$ cat config.mk
export PLATFORM = asap7
export DESIGN_NAME = dsp_mac_pipe
export DESIGN_NICKNAME = d
export VERILOG_FILES = /design/src/rtl/dsp_mac_pipe.sv
export SDC_FILE = /design/constraint.sdc
export NUM_CORES = 2
export LEC_CHECK = 0
export BUFFER_PORTS_ARGS = -buffer_cell BUFx2_ASAP7_75t_R
export CELL_PAD_IN_SITES_DETAIL_PLACEMENT = 0
export CELL_PAD_IN_SITES_GLOBAL_PLACEMENT = 2
export CORE_MARGIN = 1.2
export CORE_UTILIZATION = 36
export CORNER = BC
export CTS_BUF_LIST = BUFx2_ASAP7_75t_R BUFx4_ASAP7_75t_R BUFx8_ASAP7_75t_R
export DETAILED_ROUTE_END_ITERATION = 16
export GPL_ROUTABILITY_DRIVEN = 0
export PLACE_DENSITY = 0.71
export SKIP_CTS_REPAIR_TIMING = 1
export SLEW_MARGIN = 20
export SYNTH_ARGS = -nofsm -noshare
export SYNTH_HDL_FRONTEND = slang
export SYNTH_SLANG_ARGS = --single-unit
$ cat constraint.sdc
# times in ps, capacitances in fF
create_clock -name clk -period 1500 [get_ports clk]
set_input_delay 450 -clock clk [delete_from_list [all_inputs] [get_ports clk]]
set_output_delay 450 -clock clk [all_outputs]
set_load 1 [all_outputs]
$ cat src/rtl/dsp_mac_pipe.sv
// dsp_mac_pipe: 4-stage signed pre-add / multiply / post-add MAC slice.
// Valid and OPMODE travel with each sample; optional saturation, overflow
// flag and masked pattern detect are registered alongside P.
//
// Ports:
//   clk, rst_n      clock (rising edge), async active-low reset
//   CE              global enable, 0 freezes every pipeline register
//   RSTP            sync clear of P / OVERFLOW / PATTERNDETECT
//   IN_VALID        sample valid at stage 0
//   OPMODE[7:0]     per-sample mode (X, Z, mult B source, CIN, pre-sub, post-sub)
//   A, B, D, C      signed operands
//   PCIN            cascade input
//   M               stage-3 product register
//   P, PCOUT        accumulator / result (PCOUT == P)
//   OUT_VALID       P holds a newly produced sample
//   OVERFLOW        sample in P overflowed the signed P range
//   PATTERNDETECT   ((P ^ PATTERN) & ~MASK) == 0
module dsp_mac_pipe #(
    parameter int A_WIDTH = 18,
    parameter int B_WIDTH = 18,
    parameter int D_WIDTH = 18,
    parameter int C_WIDTH = 48,
    parameter int P_WIDTH = 48,
    parameter bit SAT_EN  = 1'b0,
    parameter logic [P_WIDTH-1:0] PATTERN = '0,
    parameter logic [P_WIDTH-1:0] MASK = {{(P_WIDTH-8){1'b1}}, 8'h00},
    localparam int PRE_W = ((B_WIDTH > D_WIDTH) ? B_WIDTH : D_WIDTH) + 1,
    localparam int M_W   = A_WIDTH + PRE_W
) (
    input  logic                      clk,
    input  logic                      rst_n,
    input  logic                      CE,
    input  logic                      RSTP,
    input  logic                      IN_VALID,
    input  logic [7:0]                OPMODE,
    input  logic signed [A_WIDTH-1:0] A,
    input  logic signed [B_WIDTH-1:0] B,
    input  logic signed [D_WIDTH-1:0] D,
    input  logic signed [C_WIDTH-1:0] C,
    input  logic signed [P_WIDTH-1:0] PCIN,
    output logic signed [M_W-1:0]     M,
    output logic signed [P_WIDTH-1:0] P,
    output logic signed [P_WIDTH-1:0] PCOUT,
    output logic                      OUT_VALID,
    output logic                      OVERFLOW,
    output logic                      PATTERNDETECT
);

    localparam int SUM_W = P_WIDTH + 2;

    // Stage 1
    logic                      s1_v;
    logic [7:0]                s1_op;
    logic signed [A_WIDTH-1:0] s1_a;
    logic signed [B_WIDTH-1:0] s1_b;
    logic signed [D_WIDTH-1:0] s1_d;
    logic signed [C_WIDTH-1:0] s1_c;
    logic signed [P_WIDTH-1:0] s1_pcin;

    // Stage 2 (op keeps only fields still needed: {post_sub, cin, z, x})
    logic                      s2_v;
    logic [5:0]                s2_op;
    logic signed [A_WIDTH-1:0] s2_a;
    logic signed [PRE_W-1:0]   s2_bm;
    logic [P_WIDTH-1:0]        s2_dab;
    logic signed [C_WIDTH-1:0] s2_c;
    logic signed [P_WIDTH-1:0] s2_pcin;

    // Stage 3
    logic                      s3_v;
    logic [5:0]                s3_op;
    logic [P_WIDTH-1:0]        s3_dab;
    logic signed [C_WIDTH-1:0] s3_c;
    logic signed [P_WIDTH-1:0] s3_pcin;

    // Pre-adder, sized one bit wider than the widest input so it never wraps
    logic signed [PRE_W-1:0] b_ext;
    logic signed [PRE_W-1:0] d_ext;
    logic signed [PRE_W-1:0] pre_sum;
    logic signed [PRE_W-1:0] mul_b;
    logic [P_WIDTH-1:0]      dab;
    logic [5:0]              op_fwd;

    assign b_ext   = {{(PRE_W-B_WIDTH){s1_b[B_WIDTH-1]}}, s1_b};
    assign d_ext   = {{(PRE_W-D_WIDTH){s1_d[D_WIDTH-1]}}, s1_d};
    assign pre_sum = s1_op[6] ? (d_ext - b_ext) : (d_ext + b_ext);
    assign mul_b   = s1_op[4] ? pre_sum : b_ext;
    assign dab     = P_WIDTH'({s1_d, s1_a, s1_b});
    assign op_fwd  = {s1_op[7], s1_op[5], s1_op[3:0]};

    // Multiplier operands widened to the full product width
    logic signed [M_W-1:0] a_m;
    logic signed [M_W-1:0] b_m;
    logic signed [M_W-1:0] product;

    assign a_m     = {{PRE_W{s2_a[A_WIDTH-1]}}, s2_a};
    assign b_m     = {{A_WIDTH{s2_bm[PRE_W-1]}}, s2_bm};
    assign product = a_m * b_m;

    // Post-adder, two guard bits so overflow is visible before wrap/clamp
    logic signed [SUM_W-1:0] m_ext;
    logic signed [SUM_W-1:0] p_ext;
    logic signed [SUM_W-1:0] dab_ext;
    logic signed [SUM_W-1:0] c_ext;
    logic signed [SUM_W-1:0] pcin_ext;
    logic signed [SUM_W-1:0] cin_ext;
    logic signed [SUM_W-1:0] x_val;
    logic signed [SUM_W-1:0] z_val;
    logic signed [SUM_W-1:0] sum;
    logic [2:0]              sum_top;
    logic                    ovf;
    logic [P_WIDTH-1:0]      p_next;
    logic                    pd_next;

    assign m_ext    = {{(SUM_W-M_W){M[M_W-1]}}, M};
    assign p_ext    = {{2{P[P_WIDTH-1]}}, P};
    assign dab_ext  = {{2{s3_dab[P_WIDTH-1]}}, s3_dab};
    assign c_ext    = {{(SUM_W-C_WIDTH){s3_c[C_WIDTH-1]}}, s3_c};
    assign pcin_ext = {{2{s3_pcin[P_WIDTH-1]}}, s3_pcin};
    assign cin_ext  = SUM_W'(s3_op[4]);

    always_comb begin
        x_val = '0;
        z_val = '0;
        unique case (s3_op[1:0])
            2'd0:    x_val = '0;
            2'd1:    x_val = m_ext;
            2'd2:    x_val = p_ext;
            default: x_val = dab_ext;
        endcase
        unique case (s3_op[3:2])
            2'd0:    z_val = '0;
            2'd1:    z_val = pcin_ext;
            2'd2:    z_val = p_ext;
            default: z_val = c_ext;
        endcase
    end

    assign sum = s3_op[5] ? (z_val - (x_val + cin_ext))
                          : (z_val + x_val + cin_ext);

    // In range only when the guard bits match the P sign bit
    assign sum_top = sum[SUM_W-1:P_WIDTH-1];
    assign ovf     = !((&sum_top) || !(|sum_top));

    always_comb begin
        p_next = sum[P_WIDTH-1:0];
        if (SAT_EN && ovf) begin
            p_next = sum[SUM_W-1] ? {1'b1, {(P_WIDTH-1){1'b0}}}
                                  : {1'b0, {(P_WIDTH-1){1'b1}}};
        end
    end

    assign pd_next = (((p_next ^ PATTERN) & ~MASK) == '0);

    // Pipeline stages 1-3, product register and output valid
    always_ff @(posedge clk or negedge rst_n) begin
        if (!rst_n) begin
            s1_v      <= 1'b0;
            s1_op     <= '0;
            s1_a      <= '0;
            s1_b      <= '0;
            s1_d      <= '0;
            s1_c      <= '0;
            s1_pcin   <= '0;
            s2_v      <= 1'b0;
            s2_op     <= '0;
            s2_a      <= '0;
            s2_bm     <= '0;
            s2_dab    <= '0;
            s2_c      <= '0;
            s2_pcin   <= '0;
            s3_v      <= 1'b0;
            s3_op     <= '0;
            s3_dab    <= '0;
            s3_c      <= '0;
            s3_pcin   <= '0;
            M         <= '0;
            OUT_VALID <= 1'b0;
        end else if (CE) begin
            s1_v      <= IN_VALID;
            s1_op     <= OPMODE;
            s1_a      <= A;
            s1_b      <= B;
            s1_d      <= D;
            s1_c      <= C;
            s1_pcin   <= PCIN;
            s2_v      <= s1_v;
            s2_op     <= op_fwd;
            s2_a      <= s1_a;
            s2_bm     <= mul_b;
            s2_dab    <= dab;
            s2_c      <= s1_c;
            s2_pcin   <= s1_pcin;
            s3_v      <= s2_v;
            s3_op     <= s2_op;
            s3_dab    <= s2_dab;
            s3_c      <= s2_c;
            s3_pcin   <= s2_pcin;
            M         <= product;
            OUT_VALID <= s3_v;
        end
    end

    // Stage 4: bubbles hold P so accumulation only counts valid samples
    always_ff @(posedge clk or negedge rst_n) begin
        if (!rst_n) begin
            P             <= '0;
            OVERFLOW      <= 1'b0;
            PATTERNDETECT <= 1'b0;
        end else if (RSTP) begin
            P             <= '0;
            OVERFLOW      <= 1'b0;
            PATTERNDETECT <= 1'b0;
        end else if (CE && s3_v) begin
            P             <= p_next;
            OVERFLOW      <= ovf;
            PATTERNDETECT <= pd_next;
        end
    end

    assign PCOUT = P;

endmodule

[Word level (Yosys, flattened, before mapping)]
Cells that the tools add are included.
Operators by class
  reduce and logical (&&, ||, !) cells: 10
  multiplexer cells: 11
  $add $sub $neg: 6
  eq/ne operators: 4
  multipliers: 1
Operators with widths (count)
  one-hot mux 50 bit (3 select lines): 2
  adder 50 x 2 -> 50 bit: 2
  2-to-1 mux 48 bit: 2
  adder 50 bit: 1
  2-to-1 mux 50 bit: 1
  subtractor 50 bit: 1
  zero test 48 bit: 1
  2-to-1 mux 19 bit: 2
  multiplier 18 x 19 -> 37 bit: 1
  adder 18 x 18 -> 19 bit: 1
  subtractor 18 x 18 -> 19 bit: 1
  equality test 2 x 1 -> 1 bit, second input constant: 2
  equality test 2 bit, second input constant: 2
  zero test 2 bit: 2
  2-to-1 mux 1 bit: 4
  AND reduction 3 bit: 1
  OR reduction 3 bit: 1
  zero test 1 bit: 2
  nonzero test 2 bit: 1
  logical AND 1 bit: 1
  logical OR 1 bit: 1
Word-level totals
  input port bits: 163
  flip-flop bits (word level): 586
  logic and storage cells: 56

[Longest topological paths before layout]
  depth after elaboration: 11
  mapped depth: 29
  gate-level depth less buffers: 29

[Worst setup path before layout]
Ideal clock, no wire load.
  path type: reg-to-reg
  from: register s2_bm[1]
  to: register M[34]
  slack: 786.5 ps
  data required time: 1485.3 ps
  setup time: 14.7 ps
  cell stages (with the launch flop): 26
  buffers on the path: 4
  arrival time: 698.9 ps
  cells stage by stage: DFFASRHQNx1 BUFx2 BUFx2 BUFx2 NOR2x1 FAx1 INVx1 FAx1 INVx1 AND3x1 BUFx3 FAx1 XOR2x2 FAx1 OR2x2 AO211x2 OA211x2 OA21x2 OA21x2 OA31x2 OA21x2 OR4x1 NAND2x1 AO21x1 XOR2x2 OA21x2
Between the ends
  word-level cells in the longest chain between the ends: 1
RTL lines
  from (decl): line 64  | logic signed [PRE_W-1:0] s2_bm;
  from (signal assigned): line 191  | s2_bm <= mul_b;
  multiplier 18 x 19 -> 37 bit: line 98  | assign product = a_m * b_m;
  to (signal assigned): line 200  | M <= product;
  to (decl): line 41  | output logic signed [M_W-1:0] M,
No other way between the ends.
A chain may end at the register's enable or synchronous reset.

[Worst setup path after layout]
  from: register s2_bm[2]
  to: register M[34]
Same word-level chain as after synthesis.

==> results.yml <==
global_routing:
  grt_pass1_vias: 44800
  track_usage_pct: 11.0
  grt_pass1_wl_um: 29500
  grt_overflow: 0
  grt_max_degree: 129
cts:
  cts.clk_slew.worst_paths_ps: 14
  cts_buffers: 75
  clock_latency_ps: 76
  cts_tree: "done"
  cts_max_path_buffers: 3
  cts_root_buffer: "BUFx8"
  ctsHtreeMaxLevel: 3
  clock_sinks: 568
cells_and_area:
  nets: 6615
  fin_util_pct: 38.9
  syn2layout_area_growth_pct: 7.17
  seq_area_um2: 215
  layout_commonest_cell: "INVx1"
  diodes: 0
  most-common-layout-cells: "INVx1 (790), DFFASRHQNx1 (568), TIEHIx1 (568), NOR2x1 (520), NAND2x1 (475)"
  multi_input_area_um2: 442
  drive_gt1_share_pct: 30.7
  fillCellCount: 10200
worst_setup_path:
  path_class: "reg -> reg"
  r2r_start: "s2_bm[2]"
  r2r_setup_slack_ps: 646
  worstPathMaxFanout: 20
  rr_worst_depth: 20
  end_kind: "flip-flop"
  cp.required_ps: 1558
  worstSetupStartpointType: "flip-flop"
  arrival_ps: 912
  r2r_end: "M[34]"
placed_design:
  dpl.hpwl_um: 16200
  port_buffers: 298
logic_synthesis:
  yosys_register_bits: 568
  synthArstFlopShare_pct: 100
  avgSynthCellArea_um2: 0.131
  synth_cell_types: 54
  synth-seq-area-share_pct: 29.8
  syn_inst: 5543
  synth_area_um2: 723
  yosysWarnings: 1
  synth-main-ff-cell: "DFFASRHQNx1"
hold_path:
  hold_end: "s2_c[9]"
  min_path_cells: 1
  worstHoldPathType: "reg -> reg"
  hold_start: "s2_c[9]"
sta:
  rsz0062_at_grt: "false"
  fin_hold_ws_ps: 39.5
  hold_viol: 0
  period_minus_slack_ps: 854
  setup_viol: 0
  fin_tns_setup_ps: 0
  slew_headroom_pct: 6.01
  fmax_mhz: 1170
  tightest_slew_ps: 301
  skew_ps: 6.97
  slew_viol_final: 0
  post-route-period-util_pct: 56.9
flow_run:
  cap_violations: 0
die:
  core_um2: 1990
  dieArea_um2: 2230
  io_pins: 299
  die-width_um: 47.2
  start_util_pct: 36.3
  rows: 165
  die_h_um: 47.2
status:
  status: "complete, no violations"
routing:
  dr_wl_m3_um: 9970
  drtAntennaViolNets: 0
  wl_m4_um: 1640
  m2_length_um: 8670
  drt-initial-drc-count: 1373
  routed_wl_um: 20700
  via_per_inst: 7.76
  remaining_drc_errors: 0
  dr_total_vias: 51200
  dr.pass1.iters: 4
  drt-wirelength-per-cell_um: 3.14
## worst max-delay path by stage
stage | from | endpoint | slack (ps) | depth (start not counted)
after floorplan | s2_bm[1] | M[34] | 786 | 25
final | s2_bm[2] | M[34] | 646 | 20
after CTS | s2_bm[2] | M[34] | 650 | 20
after global placement | s2_bm[2] | M[34] | 669 | 20
after global routing | s2_bm[2] | M[34] | 618 | 20
after detailed placement | s2_bm[2] | M[34] | 659 | 20
## sequential cells by signal (all words and copies together), names as in the netlist, 6 cells and up
register and flops:
s2_c 48, s1_op 8, s3_dab 48, s2_dab 31, s1_c 48, s2_pcin 48, s3_c 48, s3_op 6
s2_op 6, M 37, s1_a 18, s1_b 18, s2_a 17, s1_pcin 48, s3_pcin 48, P 48
s1_d 18, s2_bm 19
## cell families (layout without fill, tap and decap cells)
logic type | Yosys count | after routing | share of synthesized area (%)
AND/OR/NAND/NOR | 1696 | 1696 | 20.9
AO/OA/AOI/OAI | 1345 | 1345 | 22.2
buffers and inverters | 1183 | 1258 | 9.06
flip-flops | 568 | 568 | 29.8
adder cells (fa/ha/maj) | 443 | 443 | 11.3
XOR/XNOR | 307 | 307 | 6.81
other | 1 | 568 | 0.00605
## layer usage
layer | GRT usage [%] | vias to the layer above | share of wire (%)
M4 | 2.30 | 345 | 7.9
M1 | - | 17900 | -
M6 | 0 | 0 | 0
M3 | 21.7 | 2622 | 48
M2 | 27.7 | 30400 | 42
M7 | 0 | - | 0
M5 | 1.86 | 0 | 2.3
## area by class of cell
type	count	area share, %
clock buffers	108	2.19
repair buffers	333	3.48
multi-input cells	3791	57.1
flip-flops and latches	568	27.8
well taps	413	1.55
inverters	795	4.50
tie cells	568	3.20
clock inverters	22	0.228
## worst max-delay path, stage by stage, from the launching register on
cell	delay, ps
DFFASRHQNx1	110
NOR2x1	35
FAx1	78
INVx1	30
XNOR2x2	27
AND3x1	26
FAx1	121
NOR3x1	37
FAx1	92
OR2x2	33
AO211x2	17
OA211x2	28
OA21x2	21
OA21x2	22
OA31x2	20
OA21x2	22
OR4x1	28
NAND2x1	15
AO21x1	18
XOR2x2	24
OA21x2	14
## metrics by stage
stage / cell area, um^2 / std cells / worst slack (ps)
global placement: 755 / 6464 / 669
finish: 775 / 6598 / 646
floorplan: 748 / 6110 / 786
global route: 775 / 6598 / 618
detailed placement: 755 / 6464 / 659
CTS: 774 / 6594 / 650
## synth_stat cells (90+ instances only)
library cell / instances / area (um^2)
OR2x2: 124 / 10.8
DFFASRHQNx1: 568 / 215
XNOR2x2: 188 / 30.2
AND2x2: 273 / 23.9
OA21x2: 408 / 41.6
OR3x1: 141 / 12.3
NAND2x1: 475 / 41.6
AO21x1: 345 / 30.2
AOI21x1: 90 / 10.5
INVx1: 791 / 34.6
FAx1: 320 / 65.3
BUFx2: 332 / 24.2
NOR2x1: 520 / 45.5
MAJx2: 123 / 16.1
XOR2x2: 116 / 18.6
Power is not shown: default switching activity piles up to over one toggle a cycle in this logic, so the estimate is an artifact.
